[src/rtl/alu_sequencer_if.sv]
// Bus between the alu_sequencer and the instruction memory, ALU, register file and I/O strobes.
// master = sequencer side, slave = datapath/memory side.
interface alu_sequencer_if;
    logic        start;
    logic [15:0] imem_addr;
    logic [15:0] imem_data;
    logic        S;
    logic        Z;
    logic        V;
    logic        alu_e;
    logic [3:0]  alu_opcode;
    logic [3:0]  alu_d;
    logic [2:0]  rf_ra;
    logic [2:0]  rf_rb;
    logic [2:0]  rf_wa;
    logic        rf_we;
    logic [1:0]  wb_sel;
    logic [15:0] imm;
    logic        dmem_re;
    logic        dmem_we;
    logic        out_we;
    logic        halted;
    logic [2:0]  state;

    modport master (
        input  start, imem_data, S, Z, V,
        output imem_addr, alu_e, alu_opcode, alu_d, rf_ra, rf_rb, rf_wa, rf_we,
               wb_sel, imm, dmem_re, dmem_we, out_we, halted, state
    );

    modport slave (
        output start, imem_data, S, Z, V,
        input  imem_addr, alu_e, alu_opcode, alu_d, rf_ra, rf_rb, rf_wa, rf_we,
               wb_sel, imm, dmem_re, dmem_we, out_we, halted, state
    );
endinterface

[src/rtl/alu_sequencer.sv]
// Multi-cycle control unit for the 16-bit processor: fetch/decode/execute sequencing,
// PC ownership and branch evaluation. All bus outputs are registered.
//
//  state  | meaning
//  IDLE   | waiting for start
//  FETCH  | imem_addr = pc presented to instruction memory
//  DECODE | instruction word valid on imem_data, captured into ir
//  EXEC   | ALU strobe, branch flags sampled
//  MEM    | data memory strobe
//  WB     | register/output write-back, pc update
//  HALT   | stopped until reset
module alu_sequencer #(
    parameter logic [15:0] PC_RESET = 16'h0000
) (
    input logic            clk,
    input logic            rst,
    alu_sequencer_if.master bus
);

    typedef enum logic [2:0] {
        IDLE   = 3'd0,
        FETCH  = 3'd1,
        DECODE = 3'd2,
        EXEC   = 3'd3,
        MEM    = 3'd4,
        WB     = 3'd5,
        HALT   = 3'd6
    } state_t;

    state_t      state_q, state_d;
    logic [15:0] pc_q;
    logic [15:0] ir_q, ir_d;
    logic [15:0] imm_x;
    logic        taken_q;
    logic        branch_cond;
    logic        is_hlt;

    logic        alu_e_d, rf_we_d, out_we_d, dmem_re_d, dmem_we_d;
    logic [2:0]  ra_d, rb_d, wa_d;
    logic [1:0]  wb_sel_d;
    logic [3:0]  opcode_d, alu_d_d;
    logic [15:0] imm_d;
    logic        active;

    assign ir_d  = (state_q == DECODE) ? bus.imem_data : ir_q;
    assign imm_x = {{8{ir_q[7]}}, ir_q[7:0]};
    assign is_hlt = (ir_q[15:14] == 2'b11) && (ir_q[7:4] == 4'b1111);

    assign bus.imem_addr = pc_q;
    assign bus.state     = state_q;

    always_ff @(posedge clk or posedge rst) begin
        if (rst) state_q <= IDLE;
        else     state_q <= state_d;
    end

    always_comb begin
        state_d = state_q;
        case (state_q)
            IDLE:    if (bus.start) state_d = FETCH;
            FETCH:   state_d = DECODE;
            DECODE:  state_d = EXEC;
            EXEC:    state_d = is_hlt ? HALT : MEM;
            MEM:     state_d = WB;
            WB:      state_d = FETCH;
            HALT:    state_d = HALT;
            default: state_d = IDLE;
        endcase
    end

    always_comb begin
        branch_cond = 1'b0;
        if (ir_q[15:14] == 2'b10) begin
            if (ir_q[13:11] == 3'b100) begin
                branch_cond = 1'b1;
            end else if (ir_q[13:11] == 3'b111) begin
                case (ir_q[10:8])
                    3'b000:  branch_cond = bus.Z;
                    3'b001:  branch_cond = bus.S ^ bus.V;
                    3'b010:  branch_cond = bus.Z | (bus.S ^ bus.V);
                    3'b011:  branch_cond = !bus.Z;
                    default: branch_cond = 1'b0;
                endcase
            end
        end
    end

    // Outputs are decoded from the upcoming state and instruction so the registers
    // line up with the state they belong to; fields are zero outside EXEC..WB.
    always_comb begin
        active    = (state_d == EXEC) || (state_d == MEM) || (state_d == WB);
        alu_e_d   = 1'b0;
        rf_we_d   = 1'b0;
        out_we_d  = 1'b0;
        dmem_re_d = 1'b0;
        dmem_we_d = 1'b0;
        ra_d      = 3'd0;
        rb_d      = 3'd0;
        wa_d      = 3'd0;
        wb_sel_d  = 2'b00;
        opcode_d  = 4'd0;
        alu_d_d   = 4'd0;
        imm_d     = 16'd0;
        if (active) begin
            opcode_d = ir_d[7:4];
            alu_d_d  = ir_d[3:0];
            imm_d    = {{8{ir_d[7]}}, ir_d[7:0]};
            case (ir_d[15:14])
                2'b11: begin
                    ra_d     = ir_d[10:8];
                    rb_d     = ir_d[13:11];
                    wa_d     = ir_d[10:8];
                    alu_e_d  = (state_d == EXEC) &&
                               !(ir_d[7:4] inside {4'b0111, 4'b1110, 4'b1111});
                    rf_we_d  = (state_d == WB) &&
                               (ir_d[7:4] inside {4'b0000, 4'b0001, 4'b0010, 4'b0011, 4'b0100,
                                                  4'b0110, 4'b1000, 4'b1001, 4'b1010, 4'b1011,
                                                  4'b1100});
                    out_we_d = (state_d == WB) && (ir_d[7:4] == 4'b1101);
                end
                2'b00: begin
                    rb_d      = ir_d[10:8];
                    wa_d      = ir_d[13:11];
                    wb_sel_d  = 2'b01;
                    dmem_re_d = (state_d == MEM);
                    rf_we_d   = (state_d == WB);
                end
                2'b01: begin
                    ra_d      = ir_d[13:11];
                    rb_d      = ir_d[10:8];
                    dmem_we_d = (state_d == MEM);
                end
                default: begin
                    if (ir_d[13:11] == 3'b000) begin
                        wa_d     = ir_d[10:8];
                        wb_sel_d = 2'b10;
                        rf_we_d  = (state_d == WB);
                    end
                end
            endcase
        end
    end

    always_ff @(posedge clk or posedge rst) begin
        if (rst) begin
            pc_q    <= PC_RESET;
            ir_q    <= 16'd0;
            taken_q <= 1'b0;
        end else begin
            ir_q <= ir_d;
            if (state_q == EXEC) taken_q <= branch_cond;
            if (state_q == WB)   pc_q    <= pc_q + 16'd1 + (taken_q ? imm_x : 16'd0);
        end
    end

    always_ff @(posedge clk or posedge rst) begin
        if (rst) begin
            bus.alu_e      <= 1'b0;
            bus.alu_opcode <= 4'd0;
            bus.alu_d      <= 4'd0;
            bus.rf_ra      <= 3'd0;
            bus.rf_rb      <= 3'd0;
            bus.rf_wa      <= 3'd0;
            bus.rf_we      <= 1'b0;
            bus.wb_sel     <= 2'b00;
            bus.imm        <= 16'd0;
            bus.dmem_re    <= 1'b0;
            bus.dmem_we    <= 1'b0;
            bus.out_we     <= 1'b0;
            bus.halted     <= 1'b0;
        end else begin
            bus.alu_e      <= alu_e_d;
            bus.alu_opcode <= opcode_d;
            bus.alu_d      <= alu_d_d;
            bus.rf_ra      <= ra_d;
            bus.rf_rb      <= rb_d;
            bus.rf_wa      <= wa_d;
            bus.rf_we      <= rf_we_d;
            bus.wb_sel     <= wb_sel_d;
            bus.imm        <= imm_d;
            bus.dmem_re    <= dmem_re_d;
            bus.dmem_we    <= dmem_we_d;
            bus.out_we     <= out_we_d;
            bus.halted     <= (state_d == HALT);
        end
    end

endmodule

[src/flat_wrapper.sv]
// flat-port wrapper written by rule: the top's interface ports become plain ports
module alu_sequencer_flat 
#(
    parameter logic [15:0] PC_RESET = 16'h0000
)
  (clk, rst, bus_start, bus_imem_data, bus_S, bus_Z, bus_V, bus_imem_addr, bus_alu_e, bus_alu_opcode, bus_alu_d, bus_rf_ra, bus_rf_rb, bus_rf_wa, bus_rf_we, bus_wb_sel, bus_imm, bus_dmem_re, bus_dmem_we, bus_out_we, bus_halted, bus_state);
  alu_sequencer_if bus_i ();
  input logic clk;
  input logic rst;
  input wire logic [$bits(bus_i.start)-1:0] bus_start;
  input wire logic [$bits(bus_i.imem_data)-1:0] bus_imem_data;
  input wire logic [$bits(bus_i.S)-1:0] bus_S;
  input wire logic [$bits(bus_i.Z)-1:0] bus_Z;
  input wire logic [$bits(bus_i.V)-1:0] bus_V;
  output wire logic [$bits(bus_i.imem_addr)-1:0] bus_imem_addr;
  output wire logic [$bits(bus_i.alu_e)-1:0] bus_alu_e;
  output wire logic [$bits(bus_i.alu_opcode)-1:0] bus_alu_opcode;
  output wire logic [$bits(bus_i.alu_d)-1:0] bus_alu_d;
  output wire logic [$bits(bus_i.rf_ra)-1:0] bus_rf_ra;
  output wire logic [$bits(bus_i.rf_rb)-1:0] bus_rf_rb;
  output wire logic [$bits(bus_i.rf_wa)-1:0] bus_rf_wa;
  output wire logic [$bits(bus_i.rf_we)-1:0] bus_rf_we;
  output wire logic [$bits(bus_i.wb_sel)-1:0] bus_wb_sel;
  output wire logic [$bits(bus_i.imm)-1:0] bus_imm;
  output wire logic [$bits(bus_i.dmem_re)-1:0] bus_dmem_re;
  output wire logic [$bits(bus_i.dmem_we)-1:0] bus_dmem_we;
  output wire logic [$bits(bus_i.out_we)-1:0] bus_out_we;
  output wire logic [$bits(bus_i.halted)-1:0] bus_halted;
  output wire logic [$bits(bus_i.state)-1:0] bus_state;
  assign bus_i.start = bus_start;
  assign bus_i.imem_data = bus_imem_data;
  assign bus_i.S = bus_S;
  assign bus_i.Z = bus_Z;
  assign bus_i.V = bus_V;
  assign bus_imem_addr = bus_i.imem_addr;
  assign bus_alu_e = bus_i.alu_e;
  assign bus_alu_opcode = bus_i.alu_opcode;
  assign bus_alu_d = bus_i.alu_d;
  assign bus_rf_ra = bus_i.rf_ra;
  assign bus_rf_rb = bus_i.rf_rb;
  assign bus_rf_wa = bus_i.rf_wa;
  assign bus_rf_we = bus_i.rf_we;
  assign bus_wb_sel = bus_i.wb_sel;
  assign bus_imm = bus_i.imm;
  assign bus_dmem_re = bus_i.dmem_re;
  assign bus_dmem_we = bus_i.dmem_we;
  assign bus_out_we = bus_i.out_we;
  assign bus_halted = bus_i.halted;
  assign bus_state = bus_i.state;
  alu_sequencer #(.PC_RESET(PC_RESET)) u_core (.clk(clk), .rst(rst), .bus(bus_i));
endmodule
[config.mk]
export PLATFORM = ihp-sg13g2
export DESIGN_NAME = alu_sequencer_flat
export DESIGN_NICKNAME = d
export VERILOG_FILES = /design/src/rtl/alu_sequencer_if.sv /design/src/rtl/alu_sequencer.sv /design/src/flat_wrapper.sv
export SDC_FILE = /design/constraint.sdc
export NUM_CORES = 1
export LEC_CHECK = 0
export ABC_AREA = 1
export BUFFER_PORTS_ARGS = -buffer_cell sg13g2_buf_2
export CORE_AREA = 20 20 140 143
export DETAILED_ROUTE_END_ITERATION = 8
export DIE_AREA = 0 0 160 163
export PLACE_DENSITY = 0.61
export SLEW_MARGIN = 20
export SYNTH_ARGS = -nofsm -noshare
export SYNTH_HDL_FRONTEND = slang
export SYNTH_SLANG_ARGS = --single-unit
[constraint.sdc]
create_clock -name clk -period 2.35 [get_ports clk]
set_input_delay 0.5875 -clock clk [delete_from_list [all_inputs] [get_ports clk]]
set_output_delay 0.5875 -clock clk [all_outputs]
set_load 0.005 [all_outputs]
[ihp-sg13g2_excerpts/config.mk]
# Some lines of ihp-sg13g2/config.mk
# A value set with ?= is a default, which the design's own settings replace.
export DONT_USE_CELLS += \
sg13g2_lgcp_1 \
sg13g2_sighold \
sg13g2_slgcp_1 \
sg13g2_dfrbp_2
export MIN_ROUTING_LAYER    ?= Metal2
export MAX_ROUTING_LAYER    ?= Metal5
[ihp-sg13g2_excerpts/tech.lef]
# Some lines of ihp-sg13g2/lef/sg13g2_tech.lef
LAYER Metal1
  TYPE ROUTING ;
  DIRECTION HORIZONTAL ;
  PITCH 0.42 ;
  WIDTH 0.16 ;
END Metal1
LAYER Metal2
  TYPE ROUTING ;
  DIRECTION VERTICAL ;
  PITCH 0.48 ;
  WIDTH 0.20 ;
END Metal2
LAYER Metal3
  TYPE ROUTING ;
  DIRECTION HORIZONTAL ;
  PITCH 0.42 ;
  WIDTH 0.20 ;
END Metal3
LAYER Metal4
  TYPE ROUTING ;
  DIRECTION VERTICAL ;
  PITCH 0.48 ;
  WIDTH 0.20 ;
END Metal4
LAYER Metal5
  TYPE ROUTING ;
  DIRECTION HORIZONTAL ;
  PITCH 0.42 ;
  WIDTH 0.20 ;
END Metal5
# Some lines of ihp-sg13g2/lef/sg13g2_stdcell.lef
SITE CoreSite
  CLASS CORE ;
  SIZE 0.48 BY 3.78 ;
END CoreSite
[ihp-sg13g2_excerpts/setRC.tcl]
# Some lines of ihp-sg13g2/setRC.tcl
# kohm/um and pF/um, for estimates until the routed wires are extracted.
set_layer_rc -layer Metal2 -resistance 2.53519E-03 -capacitance 1.69121E-04
set_layer_rc -layer Metal3 -resistance 1.54329E-03 -capacitance 1.82832E-04
set_layer_rc -layer Metal4 -resistance 6.31424E-04 -capacitance 1.66454E-04
set_layer_rc -layer Metal5 -resistance 6.84051E-04 -capacitance 8.57431E-05
set_wire_rc -signal -resistance 2.07259E-03 -capacitance 1.73072E-04
set_wire_rc -clock -resistance 2.48603E-03 -capacitance 1.44812E-04
[ihp-sg13g2_excerpts/cells.lib]
/* An excerpt, not the whole library; the values are those that the flow read. It holds, for a
   selection of cell families, the type with the most total area after synthesis (run 1). It also
   covers part of the worst setup path after synthesis (run 1). Delay tables are given for some arcs
   of that path, cut to the rows and columns near its slews and loads. Of an arc's conditions, only
   those that set its delay on the path are kept. The other tables are samples, cut to their first
   index points. Other cells, attributes and tables are omitted. */
/* ihp-sg13g2/lib/sg13g2_stdcell_typ_1p20V_25C.lib */
library (sg13g2_stdcell_typ_1p20V_25C) {
  delay_model : table_lookup;
  capacitive_load_unit (1,pf);
  leakage_power_unit : "1pW";
  time_unit : "1ns";
  voltage_unit : "1V";
  nom_temperature : 25;
  nom_voltage : 1.2;
  operating_conditions (sg13g2_stdcell_typ_1p20V_25C) {
    process : 1;
    temperature : 25;
    voltage : 1.2;
  }
  power_lut_template (POWER_7x7ds1) {
    variable_1 : input_transition_time;
    variable_2 : total_output_net_capacitance;
  }
  lu_table_template (TIMING_DELAY_7x7ds1) {
    variable_1 : input_net_transition;
    variable_2 : total_output_net_capacitance;
  }
  power_lut_template (passive_POWER_7x1ds1) {
    variable_1 : input_transition_time;
  }
  cell (sg13g2_a21oi_2) {
    area : 14.5152;
    pin (Y) {
      direction : "output";
      function : "!((A1*A2)+B1)";
      timing () {
        related_pin : "B1";
        timing_sense : negative_unate;
        timing_type : combinational;
        when : "(A1 * !A2)";
        cell_fall (TIMING_DELAY_7x7ds1) {
          index_1 ("0.0186, 0.0966, 0.174");
          index_2 ("0.001, 0.0468");
          values ( \
            "0.0200406, 0.0739098", \
            "0.0394624, 0.119988", \
            "0.0497939, 0.154382" \
          );
        }
      }
    }
    pin (A1) {
      direction : "input";
      capacitance : 0.00581304;
      rise_capacitance : 0.00575811;
      fall_capacitance : 0.00586796;
    }
    pin (A2) {
      direction : "input";
      capacitance : 0.00608028;
      rise_capacitance : 0.00617136;
      fall_capacitance : 0.0059892;
    }
    pin (B1) {
      direction : "input";
      capacitance : 0.00564011;
      rise_capacitance : 0.00578165;
      fall_capacitance : 0.00549856;
    }
  }
  cell (sg13g2_dfrbpq_1) {
    area : 48.9888;
    cell_leakage_power : 510.516;
    pin (Q) {
      direction : "output";
      function : "IQ";
      timing () {
        related_pin : "CLK";
        timing_sense : non_unate;
        timing_type : rising_edge;
        cell_rise (TIMING_DELAY_7x7ds1) {
          index_1 ("0.0186, 0.0966");
          index_2 ("0.001, 0.0234");
          values ( \
            "0.156312, 0.221556", \
            "0.193883, 0.259702" \
          );
        }
      }
    }
    pin (CLK) {
      direction : "input";
      capacitance : 0.00276968;
      rise_capacitance : 0.00296935;
      fall_capacitance : 0.00253673;
      internal_power () {
        rise_power (passive_POWER_7x1ds1) {
          index_1 ("0.0186, 0.0966");
          values ( \
            "0.0110468, 0.0106605" \
          );
        }
      }
    }
    pin (D) {
      direction : "input";
      capacitance : 0.00141962;
      rise_capacitance : 0.00140953;
      fall_capacitance : 0.00142972;
    }
    pin (RESET_B) {
      direction : "input";
      capacitance : 0.00508666;
      rise_capacitance : 0.00509659;
      fall_capacitance : 0.00507838;
    }
    ff (IQ,IQN) {
      clear : "RESET_B'";
      clocked_on : "CLK";
      next_state : "D";
    }
  }
  cell (sg13g2_inv_1) {
    area : 5.4432;
    cell_leakage_power : 63.0032;
    pin (Y) {
      direction : "output";
      function : "!(A)";
    }
    pin (A) {
      direction : "input";
      capacitance : 0.00286745;
      rise_capacitance : 0.0029192;
      fall_capacitance : 0.00281571;
    }
  }
  cell (sg13g2_nand2_2) {
    area : 10.8864;
    pin (Y) {
      direction : "output";
      function : "!(A*B)";
      timing () {
        related_pin : "A";
        timing_sense : negative_unate;
        timing_type : combinational;
        cell_fall (TIMING_DELAY_7x7ds1) {
          index_1 ("0.0186, 0.0966");
          index_2 ("0.001, 0.0468, 0.078");
          values ( \
            "0.027759, 0.128487, 0.194985", \
            "0.0486642, 0.169885, 0.237191" \
          );
        }
      }
    }
    pin (A) {
      direction : "input";
      capacitance : 0.00559162;
      rise_capacitance : 0.00568422;
      fall_capacitance : 0.00549903;
    }
    pin (B) {
      direction : "input";
      capacitance : 0.00571313;
      rise_capacitance : 0.00595231;
      fall_capacitance : 0.00547395;
    }
  }
  cell (sg13g2_nor2_1) {
    area : 7.2576;
    cell_leakage_power : 82.9235;
    pin (Y) {
      direction : "output";
      function : "!(A+B)";
      internal_power () {
        related_pin : "B";
        rise_power (POWER_7x7ds1) {
          index_1 ("0.0186, 0.0966, 0.174");
          index_2 ("0.001, 0.0234");
          values ( \
            "0.00214703, 0.00254861", \
            "0.00206685, 0.00230515", \
            "0.00221496, 0.00228389" \
          );
        }
      }
    }
    pin (A) {
      direction : "input";
      capacitance : 0.00304068;
      rise_capacitance : 0.00301218;
      fall_capacitance : 0.00306918;
    }
    pin (B) {
      direction : "input";
      capacitance : 0.00291906;
      rise_capacitance : 0.00299277;
      fall_capacitance : 0.00284534;
    }
  }
  cell (sg13g2_nor2_2) {
    area : 10.8864;
    pin (Y) {
      direction : "output";
      function : "!(A+B)";
      timing () {
        related_pin : "B";
        timing_sense : negative_unate;
        timing_type : combinational;
        cell_rise (TIMING_DELAY_7x7ds1) {
          index_1 ("0.0186, 0.0966");
          index_2 ("0.001, 0.0234");
          values ( \
            "0.0310609, 0.0993172", \
            "0.0515849, 0.133242" \
          );
        }
      }
    }
    pin (A) {
      direction : "input";
      capacitance : 0.00580332;
      rise_capacitance : 0.0057576;
      fall_capacitance : 0.00584904;
    }
    pin (B) {
      direction : "input";
      capacitance : 0.00560432;
      rise_capacitance : 0.00575112;
      fall_capacitance : 0.00545751;
    }
  }
}
# Word-level counts from Yosys, hierarchy flattened
# Cells that the tools add are included.
totals:
  elab_cells: 105
  reg_bits: 77
  inputBits: 22
  output_inout_bits: 60
classes:
  bitwise_logic: 2
  addsub: 2
  eq_ne: 34
  muxes: 33
  reduce_logical: 17
op_table:
  columns: ["operator", "n"]
  rows:
  - ["two-way mux 16 bit", 3]
  - ["== test 4 bit (second input constant)", 9]
  - ["== test 3 bit (second input constant)", 8]
  - ["one-hot mux 3 bit (7 select lines)", 1]
  - ["adder 16 x 1 -> 16 bit (second input constant)", 1]
  - ["adder 16 bit", 1]
  - ["== test 3 x 2 -> 1 bit (second input constant)", 5]
  - ["two-way mux 3 bit", 5]
  - ["two-way mux 1 bit", 13]
  - ["== test 4 x 3 -> 1 bit (second input constant)", 3]
  - ["one-hot mux 3 bit (2 select lines)", 2]
  - ["nonzero test 11 bit", 1]
  - ["logical NOT 3 bit", 3]
  - ["one-hot mux 3 bit (3 select lines)", 1]
  - ["== test 4 x 2 -> 1 bit (second input constant)", 2]
  - ["two-way mux 4 bit", 2]
  - ["== test 2 bit (second input constant)", 3]
  - ["== test 3 x 1 -> 1 bit (second input constant)", 2]
  - ["two-way mux 2 bit", 3]
  - ["== test 4 x 1 -> 1 bit (second input constant)", 1]
  - ["logical AND 1 bit", 4]
  - ["logical NOT 4 bit", 1]
  - ["one-hot mux 1 bit (4 select lines)", 1]
  - ["one-hot mux 2 bit (2 select lines)", 1]
  - ["other kinds (9)", 12]

# Depth between registers and ports, before layout
# Gate-level depths: netlist (run 1).
logic_depth:
  ltp_word: 8
  depth_mapped: 19
  depth_no_buf: 19

# Worst setup path before layout (run 1)
# No wires, ideal clock.
synth_path:
  path_kind: "reg2reg"
  startpoint: "register u_core.taken_q"
  endpoint: "register u_core.pc_q[15], in the netlist u_core.bus.imem_addr[15]"
  arrival_ns: 1.442
  path_buffers: 0
  setup_ns: 0.120
  required_time_ns: 2.230
  path_stages_with_launch: 20
  setup_slack_ns: 0.788
  synth_period_minus_slack_ns: 1.562
  path_cell_list: "dfrbpq_1 > nand2_2 > nor2_2 > a21oi_2 > o21ai_1 > nand2_1 > nand2_2 > nand2_2 > nand3_1 > nand3_1 > a21oi_2 > nand4_1 > nand2_2 > nand2_2 > nand2_2 > nand3_1 > nand2_1 > nand2_1 > nand3_1 > nand2_1"
synth_via:
  elab_chain_cells: 2
synth_lines:
  columns: ["item", "line_no", "text"]
  rows:
  - ["start: declaration", "alu_sequencer.sv:34", "logic taken_q;"]
  - ["start signal: assignment", "alu_sequencer.sv:151", "if (state_q == EXEC) taken_q <= branch_cond;"]
  - ["two-way mux 16 bit", "alu_sequencer.sv:152", "if (state_q == WB) pc_q <= pc_q + 16'd1 + (taken_q ? imm_x : 16'd0);"]
  - ["adder 16 bit", "alu_sequencer.sv:152", null]
  - ["end signal: assignment", "alu_sequencer.sv:152", null]
  - ["end: declaration", "alu_sequencer.sv:31", "logic [15:0] pc_q;"]
# No other way between the ends.
# A chain may end at the register's enable or synchronous reset.

# Worst setup path in the final report (run 1)
# Same ends and word-level chain as after synthesis.

# Use of the excerpt's cells after synthesis (run 1)
synth_cell_usage:
  columns: ["lib_cell", "n", "total_area_um2"]
  rows:
  - ["dfrbpq_1", 61, 2988.3]
  - ["nor2_1", 61, 442.7]
  - ["inv_1", 52, 283.0]
  - ["nand2_2", 9, 98.0]
  - ["a21oi_2", 2, 29.0]
  - ["nor2_2", 1, 10.9]
  - ["other types (20)", 181, 1728.9]
  - ["total", 367, 5580.9]

# Cell delays on the worst setup path before layout (run 1)
# No wires, ideal clock.
synth_launch:
  path_kind: "reg2reg"
  launch_clk_at_ns: 0.0000
synth_arcs:
  columns: ["lib_cell", "pins", "edge_in_out", "input_slew_ns", "output_load_pF", "arc_delay_ns", "t_out_ns"]
  rows:
  - ["dfrbpq_1", "CLK -> Q", "rise -> rise", 0.0000, 0.0211, 0.2057, 0.2057]
  - ["nand2_2", "A -> Y", "rise -> fall", 0.0942, 0.0110, 0.0742, 0.2799]
  - ["nor2_2", "B -> Y", "fall -> rise", 0.0571, 0.0088, 0.0672, 0.3471]
  - ["a21oi_2", "B1 -> Y", "rise -> fall", 0.0602, 0.0090, 0.0424, 0.3895]
  - ["o21ai_1", "A2 -> Y", "fall -> rise", 0.0507, 0.0080, 0.1210, 0.5105]
  - ["nand2_1", "A -> Y", "rise -> fall", 0.1182, 0.0055, 0.0804, 0.5909]
  - ["nand2_2", "A -> Y", "fall -> rise", 0.0605, 0.0108, 0.0474, 0.6382]
  - ["nand2_2", "A -> Y", "rise -> fall", 0.0483, 0.0057, 0.0468, 0.6850]
  - ["nand3_1", "A -> Y", "fall -> rise", 0.0400, 0.0058, 0.0470, 0.7321]
  - ["nand3_1", "A -> Y", "rise -> fall", 0.0548, 0.0088, 0.1049, 0.8370]
  - ["a21oi_2", "A1 -> Y", "fall -> rise", 0.1002, 0.0109, 0.0992, 0.9361]
  - ["nand4_1", "A -> Y", "rise -> fall", 0.0752, 0.0055, 0.1131, 1.0493]
  - ["nand2_2", "A -> Y", "fall -> rise", 0.1071, 0.0108, 0.0602, 1.1095]
  - ["nand2_2", "A -> Y", "rise -> fall", 0.0483, 0.0055, 0.0464, 1.1559]
  - ["nand2_2", "A -> Y", "fall -> rise", 0.0414, 0.0116, 0.0428, 1.1986]
  - ["nand3_1", "A -> Y", "rise -> fall", 0.0440, 0.0057, 0.0815, 1.2802]
  - ["nand2_1", "A -> Y", "fall -> rise", 0.0781, 0.0029, 0.0457, 1.3258]
  - ["nand2_1", "A -> Y", "rise -> fall", 0.0347, 0.0028, 0.0429, 1.3687]
  - ["nand3_1", "A -> Y", "fall -> rise", 0.0320, 0.0029, 0.0354, 1.4042]
  - ["nand2_1", "A -> Y", "rise -> fall", 0.0387, 0.0014, 0.0379, 1.4421]
synth_path_end:
  arrival_ns: 1.4421
  required_time_ns: 2.2304
  setup_slack_ns: 0.7883

==> results of run 1 <==
[final cells by class]
type | count | area (um2)
timing repair buffer | 104 | 918.1
clock inverter | 3 | 16.33
sequential | 61 | 2988
multi-input combinational | 229 | 2117
inverter | 52 | 283.0
clock buffer | 17 | 391.9
fill | 839 | 7290
[sequential cells by signal, indices dropped and copies added (netlist names), 3 cells and up]
signal	cells
u_core.bus.state	3
u_core.bus.alu_d	3
u_core.ir_q	16
u_core.bus.rf_ra	3
u_core.bus.rf_rb	3
u_core.bus.imem_addr	16
u_core.bus.alu_opcode	3
u_core.bus.rf_wa	3
[layer usage]
layer / global-route usage, % / up-vias / wire length (um)
Metal5: 0 / - / 0
Metal4: 0.01765 / 0 / 241
Metal3: 9.433 / 56 / 4985
Metal2: 15.21 / 1134 / 5934
Metal1: - / 1407 / -
[final timing paths]
path                                                        end                        from  slack [ns]  cells after the start
setup / recovery           u_core.bus.imem_addr[15]$_DFFE_PP0P_  u_core.taken_q$_DFFE_PP0P_        0.46                     20
hold / removal                       u_core.taken_q$_DFFE_PP0P_   u_core.ir_q[13]$_DFF_PP0_        0.32                      2
setup reg to reg           u_core.bus.imem_addr[15]$_DFFE_PP0P_  u_core.taken_q$_DFFE_PP0P_        0.46                     20
hold reg to reg                      u_core.taken_q$_DFFE_PP0P_   u_core.ir_q[13]$_DFF_PP0_        0.32                      2
max in group asynchronous           u_core.bus.halted$_DFF_PP0_                         rst        1.31                      4
min in group asynchronous              u_core.ir_q[2]$_DFF_PP0_                         rst        0.65                      2
[kinds of logic (layout without fill, tap and decap cells)]
kind of cell	count (synthesis)	after routing	synth area share, %
AND/OR/NAND/NOR	145	145	21.36
buffers and inverters	77	176	8.518
AO/OA/AOI/OAI	65	65	11.63
flip-flops	61	61	53.55
XOR/XNOR	19	19	4.942
[per-stage QoR]
step,std cells,setup slack (ns),instance area (um2),util [%],hold slack [ns]
2_1_floorplan,367,0.4842,5581,-,0.2855
3_3_place_gp,446,0.5559,6307,45.03,0.3006
3_5_place_dp,446,0.4809,6307,45.03,0.3014
4_1_cts,466,0.4634,6715,47.95,0.3148
5_1_grt,466,0.1857,6715,47.95,0.3389
6_report,466,0.4648,6715,47.95,0.3186
[cells in the final DEF, fill, tap and decap left out, drive strengths merged]
cell type,netlist,layout
nor3,5,5
o21ai,28,28
nor2b,5,5
nand2b,11,11
nand3,17,17
xor2,5,5
buf,25,121
a221oi,1,1
a21oi,21,21
nand3b,1,1
and3,1,1
a21o,9,9
nand2,38,38
a22oi,6,6
nand4,2,2
nor4,3,3
inv,52,55
xnor2,14,14
nor2,62,62
dfrbpq,61,61
[power by group through the flow]
stage,combinational [mW],sequential [mW],clock [mW]
finish,1.63,2.15,0.809
CTS,1.65,2.16,0.827
detailed placement,1.63,2.17,0
floorplan,1.11,2.13,0
global placement,1.62,2.16,0
global route,1.84,2.19,0.874
[worst max-delay path, delay by kind of cell, from the launching register on]
family	cells	cell delay, ns
buf+inv	1	0.15
simple gates	16	1.13
compound gates	3	0.30
flops	1	0.20
==> results_dict.tcl, run 1 <==
set metrics [dict create \
    nWellTaps 0 \
    dr.pass1.iters 4 \
    syn-cell-area_mm2 0.005581 \
    p_leak_nw 493.7 \
    root_buffer "buf_4" \
    hold_violations 0 \
    fin_crit_sh_pct 80.22 \
    avgViaCountPerCell 5.573 \
    synth_top_area_share_pct 53.55 \
    grt_pass1_wl_um 17190 \
    tightest_slew_ns 0.3147 \
    nets 487 \
    outcome "finished, violations left" \
    worstSetupStartpointType "register" \
    grt_max_degree 17 \
    core.rowCount 31 \
    hp-class "register to register" \
    cp_slowest_cell "dfrbpq_1" \
    grt_util_all_layers_pct 5.981 \
    crit_type "register to register" \
    power_frac_seq_pct 46.9 \
    cpPeakStageDelay_ns 0.20 \
    skew_ns 0.009193 \
    ys_seq_elements 61 \
    synth_nets 389 \
    drt-initial-drc-count 82 \
    ys_warn_count 1 \
    synthCells 367 \
    cts_tree "done" \
    slew_headroom_pct 87.45 \
    routedWlPerCell_um 23.95 \
    antenna_found_initial 0 \
    max_freq_mhz 530.4 \
    drv_fanout 1 \
    worstPathCellList "buf_1, nand2_2, nor2_2, a21oi_2, o21ai_1, nand2_1, nand2_2, nand2_2, nand3_1, nand3_1, a21oi_2, nand4_1, nand2_2, nand2_2, nand2_2, nand3_1, nand2_1, nand2_1, nand3_1, nand2_1" \
    routed_wl_um 11160 \
    start_util_pct 39.85 \
    core_mm2 0.01401 \
    violations "fanout limit" \
    cellPowerDensity_mw_per_mm2 683.0 \
    synthTopCellsByArea "dfrbpq_1 (54%), nor2_1 (7.9%), inv_1 (5.1%)" \
    seq_area_frac_synth_pct 53.55 \
    io_pins 82 \
    ir_drop_mv 9.565 \
    insertion_delay_ns 0.33 \
    max_cap_violations 0 \
    drive_above_1_share_pct 24.03 \
    clk_pin_slew_worst_paths_ns 0.03 \
    diodes 0 \
    fin_crit_ns 1.885 \
    htreeDepth 4 \
    synth_common_cells "dfrbpq_1 (61), nor2_1 (61), inv_1 (52), nand2_1 (29), o21ai_1 (28)" \
    power_switching_mw 1.421 \
    ctsResizeCount 0 \
    critPathCaptureType "register" \
    fin_setup_tns_ns 0 \
    die-width_um 160 \
    numPortBuffers 81 \
    cts_num_sinks 61 \
    grt_overflow 0 \
    num_vias 2597 \
    gp_congestion 0.5207 \
    synthDistinctLibCells 26 \
    drv_slew 0 \
    p_clk_share_pct 17.6 \
    die-area_mm2 0.02608 \
    grt_pass1_vias 2667 \
    dieHeight_um 163 \
    crit_required_ns 2.56 \
    hold_buffers 0 \
    arrival_ns 2.10 \
    drc_errors 0 \
    fin_total_pwr_mw 4.586 \
    path_common_cell "nand2_2" \
    cp_max_fo 5 \
    setup_viol 0 \
    area_delta_synth_final_pct 20.32 \
    p_int_mw 3.165 \
    synth_flop_cell "dfrbpq_1" \
    cts_setup_buffers 0 \
    avgSynthCellArea_um2 15.21 \
    dpl.hpwl_um 8893 \
    numCtsBuffers 17 \
    synth_area_leader_cell "dfrbpq_1" \
    combPwrFrac_pct 35.5 \
    clockBufferDepth 2 \
    sw_frac_of_total_pct 30.97 \
    grt_setup_unrepaired "no" \
    ant_nets 0 \
]
Note: power is estimated with default switching activity, not from simulation.
==> run 2, diff against run 1 <==
==> constraint.sdc (replaced) <==
create_clock -name clk -period 1.9 [get_ports clk]
set_input_delay 0.475 -clock clk [delete_from_list [all_inputs] [get_ports clk]]
set_output_delay 0.475 -clock clk [all_outputs]
set_load 0.005 [all_outputs]
==> results_dict.tcl, run 2 (synthesis gave the netlist of run 1 again) <==
set metrics [dict create \
    outcome "finished, violations left" \
    violations "fanout limit" \
    cts_num_sinks 61 \
    power_switching_mw 1.770 \
    nets 491 \
    ant_nets 0 \
    power_frac_seq_pct 46.9 \
    htreeDepth 4 \
    worst-r2r-setup-slack_ns 0.16 \
    wl_metal2_um 5931 \
    holdPathStages 2 \
    worst_slack_ns 0.1566 \
    max_cap_violations 0 \
    routedWlPerCell_um 23.74 \
    dpl.hpwl_um 8844 \
    fin_crit_sh_pct 91.76 \
    reg2reg_depth 19 \
    ir_drop_mv 5.747 \
    skew_ns 0.005694 \
    r2r-end "u_core.bus.imem_addr[15]$_DFFE_PP0P_" \
    drt-initial-drc-count 96 \
    tightest_slew_ns 0.2262 \
    grt_overflow 0 \
    slew_headroom_pct 90.98 \
    start_util_pct 39.85 \
    numPortBuffers 81 \
    final_area_mm2 0.006742 \
    wl_metal4_um 196 \
    hp-class "register to register" \
    insertion_delay_ns 0.33 \
    cts_tree "done" \
    core.rowCount 31 \
    dieHeight_um 163 \
    grt_pass1_vias 2662 \
    n_fill_cell 853 \
    final_cell_mix "buf_2 (82), nor2_1 (61), dfrbpq_1 (60), inv_1 (55)" \
    cp_max_fo 7 \
    grt_pass1_wl_um 17160 \
    worstSetupStartpointType "register" \
    r2r_start "u_core.taken_q$_DFFE_PP0P_" \
    fin_setup_tns_ns 0 \
    dp_slack_ns 0.1085 \
    drv_slew 0 \
    arrival_ns 1.96 \
    gp_congestion 0.5216 \
    area_delta_synth_final_pct 20.81 \
    numCtsBuffers 17 \
    io_pins 82 \
    diodes 0 \
    die-width_um 160 \
    layout.cells.non_filler 470 \
    crit_required_ns 2.12 \
    p_clk_share_pct 17.6 \
    grt_setup_unrepaired "no" \
    dp_cells 450 \
    cellPowerDensity_mw_per_mm2 844.4 \
    hold_violations 0 \
    sw_frac_of_total_pct 31.09 \
    fin_crit_ns 1.743 \
    setup_viol 0 \
    core_mm2 0.01401 \
    dr.pass1.iters 4 \
    p_leak_nw 488.1 \
    antenna_found_initial 0 \
    max_freq_mhz 573.6 \
    critPathCaptureType "register" \
    combPwrFrac_pct 35.6 \
    grt_util_all_layers_pct 5.940 \
    routed_wl_um 11160 \
    clk_pin_slew_worst_paths_ns 0.03 \
    hold_buffers 0 \
    clockBufferDepth 2 \
    drive_above_1_share_pct 24.47 \
    drv_fanout 1 \
    min_from "u_core.bus.imem_addr[0]$_DFFE_PP0P_" \
    avgViaCountPerCell 5.587 \
    num_vias 2626 \
    die-area_mm2 0.02608 \
    drc_errors 0 \
    final_common_cell "buf_2" \
    root_buffer "buf_4" \
    p_int_mw 3.922 \
    fin_total_pwr_mw 5.693 \
    grt_max_degree 17 \
    nWellTaps 0 \
    min_to "u_core.bus.imem_addr[0]$_DFFE_PP0P_" \
    place_area_mm2 0.006329 \
    crit_type "register to register" \
    metal3_wirelength_um 5032 \
]
==> run 2: cell type report <==
class / count / area (um2) / area share [%]
Sequential cell: 61 / 2990 / 44.35
Multi-Input combinational cell: 229 / 2121 / 31.46
Timing Repair Buffer: 108 / 939.9 / 13.94
Clock buffer: 17 / 391.9 / 5.813
Clock inverter: 3 / 16.33 / 0.2422
Inverter: 52 / 283.0 / 4.198
==> run 2: critical path, cell delays in order, from the launching register on <==
cell and delay (ns):
dfrbpq_2 0.23, nand2_2 0.08, nor2_2 0.07, a21oi_2 0.05, o21ai_1 0.14, nand2_1 0.09, nand2_2 0.05, nand2_2 0.05
nand3_1 0.06, nand3_1 0.12, a21oi_2 0.11, nand4_1 0.13, nand2_2 0.07, nand2_2 0.05, nand2_2 0.05, nand3_1 0.11
nand2_1 0.05, nand2_1 0.05, nand3_1 0.04, nand2_1 0.04
==> run 2: per-stage QoR <==
stage / utilization (%) / hold WS, ns
2_1_floorplan: - / 0.2855
3_3_place_gp: 45.19 / 0.2974
3_5_place_dp: 45.19 / 0.2958
4_1_cts: 48.10 / 0.3078
5_1_grt: 48.14 / 0.3280
6_report: 48.14 / 0.3010
==> run 2: layer usage <==
metal	vias up	global-route usage (%)	part of all wire, %
Metal4	0	0	1.8
Metal3	43	9.724	45
Metal5	-	0	0
Metal2	1170	14.65	53
Metal1	1413	-	-
==> run 2: timing repair <==
action	CTS	global route
setup endpoints to repair	0	3
gates resized for setup	0	2
setup buffers	0	0
==> run 2: worst max-delay path by stage <==
stage                                     startpoint                                   end  slack (ns)  cells after the start
after floorplan                                  rst         u_core.bus.alu_d[0]$_DFF_PP0_        0.15                      1
after global placement    u_core.taken_q$_DFFE_PP0P_  u_core.bus.imem_addr[15]$_DFFE_PP0P_        0.19                     19
after detailed placement  u_core.taken_q$_DFFE_PP0P_  u_core.bus.imem_addr[15]$_DFFE_PP0P_        0.11                     15
after CTS                 u_core.taken_q$_DFFE_PP0P_  u_core.bus.imem_addr[15]$_DFFE_PP0P_        0.10                     15
after global routing      u_core.taken_q$_DFFE_PP0P_  u_core.bus.imem_addr[15]$_DFFE_PP0P_        0.02                     18
final                     u_core.taken_q$_DFFE_PP0P_  u_core.bus.imem_addr[15]$_DFFE_PP0P_        0.16                     19
==> run 2: power by group through the flow <==
stage / Clock (mW) / Sequential [mW] / Combinational [mW]
after global placement: 0 / 2.68 / 2.01
after CTS: 1.02 / 2.67 / 2.04
after detailed placement: 0 / 2.68 / 2.02
after global routing: 1.08 / 2.71 / 2.29
final: 1.00 / 2.67 / 2.02
after floorplan: 0 / 2.64 / 1.38
==> run 3, diff against run 2 <==
==> constraint.sdc (replaced) <==
create_clock -name clk -period 1.95 [get_ports clk]
set_input_delay 0.4875 -clock clk [delete_from_list [all_inputs] [get_ports clk]]
set_output_delay 0.4875 -clock clk [all_outputs]
set_load 0.005 [all_outputs]
==> results_dict.tcl, run 3 (synthesis gave the netlist of run 1 again) <==
set metrics [dict create \
    ir_drop_mv 9.317 \
    crit_type "register to register" \
    htreeDepth 4 \
    max_cap_violations 0 \
    p_leak_nw 489.7 \
    root_buffer "buf_4" \
    numPortBuffers 81 \
    grt_pass1_wl_um 17230 \
    arrival_ns 1.98 \
    drive_above_1_share_pct 24.84 \
    dpl.hpwl_um 8714 \
    postLayoutCoreUtil_pct 47.95 \
    nets 488 \
    fin_crit_ns 1.764 \
    skew_ns 0.007176 \
    area_delta_synth_final_pct 20.32 \
    violations "fanout limit" \
    drt-initial-drc-count 98 \
    core.rowCount 31 \
    num_vias 2593 \
    routed_wl_um 11170 \
    grt_overflow 0 \
    setup_viol 0 \
    max_freq_mhz 567.0 \
    grt_pass1_vias 2651 \
    worstSetupStartpointType "register" \
    io_pins 82 \
    drv_fanout 1 \
    dr.pass1.iters 4 \
    final_common_cell "buf_2" \
    die-width_um 160 \
    fin_total_pwr_mw 5.550 \
    cts_setup_buffers 0 \
    hold_buffers 0 \
    outcome "finished, violations left" \
    ctsResizeCount 0 \
    cts_num_sinks 61 \
    drv_slew 0 \
    die-area_mm2 0.02608 \
    crit_required_ns 2.16 \
    routedWlPerCell_um 23.92 \
    critPathCaptureType "register" \
    cellPowerDensity_mw_per_mm2 826.5 \
    core_mm2 0.01401 \
    gp_congestion 0.5219 \
    ant_nets 0 \
    holdWs_ns 0.3145 \
    numCtsBuffers 17 \
    final_cell_mix "buf_2 (85), nor2_1 (61), dfrbpq_1 (60), inv_1 (55), nand2_1 (29)" \
    fin_crit_sh_pct 90.44 \
    grt_max_degree 17 \
    clk_pin_slew_worst_paths_ns 0.03 \
    grt_setup_unrepaired "no" \
    cts_tree "done" \
    cp_max_fo 8 \
    drc_errors 0 \
    fin_setup_tns_ns 0 \
    avgViaCountPerCell 5.552 \
    hold_violations 0 \
    hp-class "register to register" \
    dieHeight_um 163 \
    grt_util_all_layers_pct 6.038 \
    slew_headroom_pct 85.68 \
    diodes 0 \
    tightest_slew_ns 0.3590 \
    insertion_delay_ns 0.33 \
    antenna_found_initial 0 \
    start_util_pct 39.85 \
    nWellTaps 0 \
    clockBufferDepth 2 \
]
## run 3: changes by cell type in the layout (fill, tap and decap cells not counted), sizes merged
cell  previous run  this run
buf            125       122
## run 3: worst max-delay path: stages (launching register included)
cell and delay [ns]:
dfrbpq_2 0.23, nand2_2 0.07, nand2b_2 0.06, a21oi_2 0.07, o21ai_1 0.13, nand2_1 0.08, nand2_2 0.05, nand2_2 0.05
nand3_1 0.05, nand3_1 0.12, a21oi_2 0.11, nand4_1 0.13, nand2_2 0.07, nand2_2 0.05, nand2_2 0.05, nand3_1 0.10
nand3_1 0.07, nand3_1 0.09, nand2_1 0.04
## run 3: report_power, final
part	switching [mW]	internal, mW
logic	1.16	0.821
registers	0.216	2.38
clock network	0.353	0.621
total	1.73	3.82
## run 3: final timing paths
check | start | end | slack [ns] | cells after the start
min in group asynchronous | rst | u_core.bus.alu_opcode[0]$_DFF_PP0_ | 0.52 | 2
min | u_core.bus.imem_addr[0]$_DFFE_PP0P_ | u_core.bus.imem_addr[0]$_DFFE_PP0P_ | 0.31 | 2
max in group asynchronous | rst | u_core.bus.wb_sel[0]$_DFF_PP0_ | 1.00 | 4
max reg2reg | u_core.taken_q$_DFFE_PP0P_ | u_core.bus.imem_addr[15]$_DFFE_PP0P_ | 0.19 | 18
min reg2reg | u_core.bus.imem_addr[0]$_DFFE_PP0P_ | u_core.bus.imem_addr[0]$_DFFE_PP0P_ | 0.31 | 2
max | u_core.taken_q$_DFFE_PP0P_ | u_core.bus.imem_addr[15]$_DFFE_PP0P_ | 0.19 | 18
## run 3: routing by layer
metal   global-route usage (%)  wire length, um  part of all wire, %
Metal2                   14.84             5969                   53
Metal3                   9.923             5032                   45
Metal4                       0              168                  1.5
Metal5                       0                0                    0
## run 3: stage by stage
stage,cell area (um2),instances,setup WS (ns)
6_report,6715,467,0.1864
5_1_grt,6715,467,0.001380
4_1_cts,6713,467,0.1178
3_5_place_dp,6305,447,0.1424
3_3_place_gp,6305,447,0.2209
2_1_floorplan,5581,367,0.1842
## run 3: final cells by class
cell class / instances / area (um2)
clock inverters: 3 / 16.33
clock buffers: 17 / 391.9
inverters: 52 / 283.0
flip-flops and latches: 61 / 2990
fillers: 860 / 7290
repair buffers: 105 / 916.3
multi-input cells: 229 / 2117
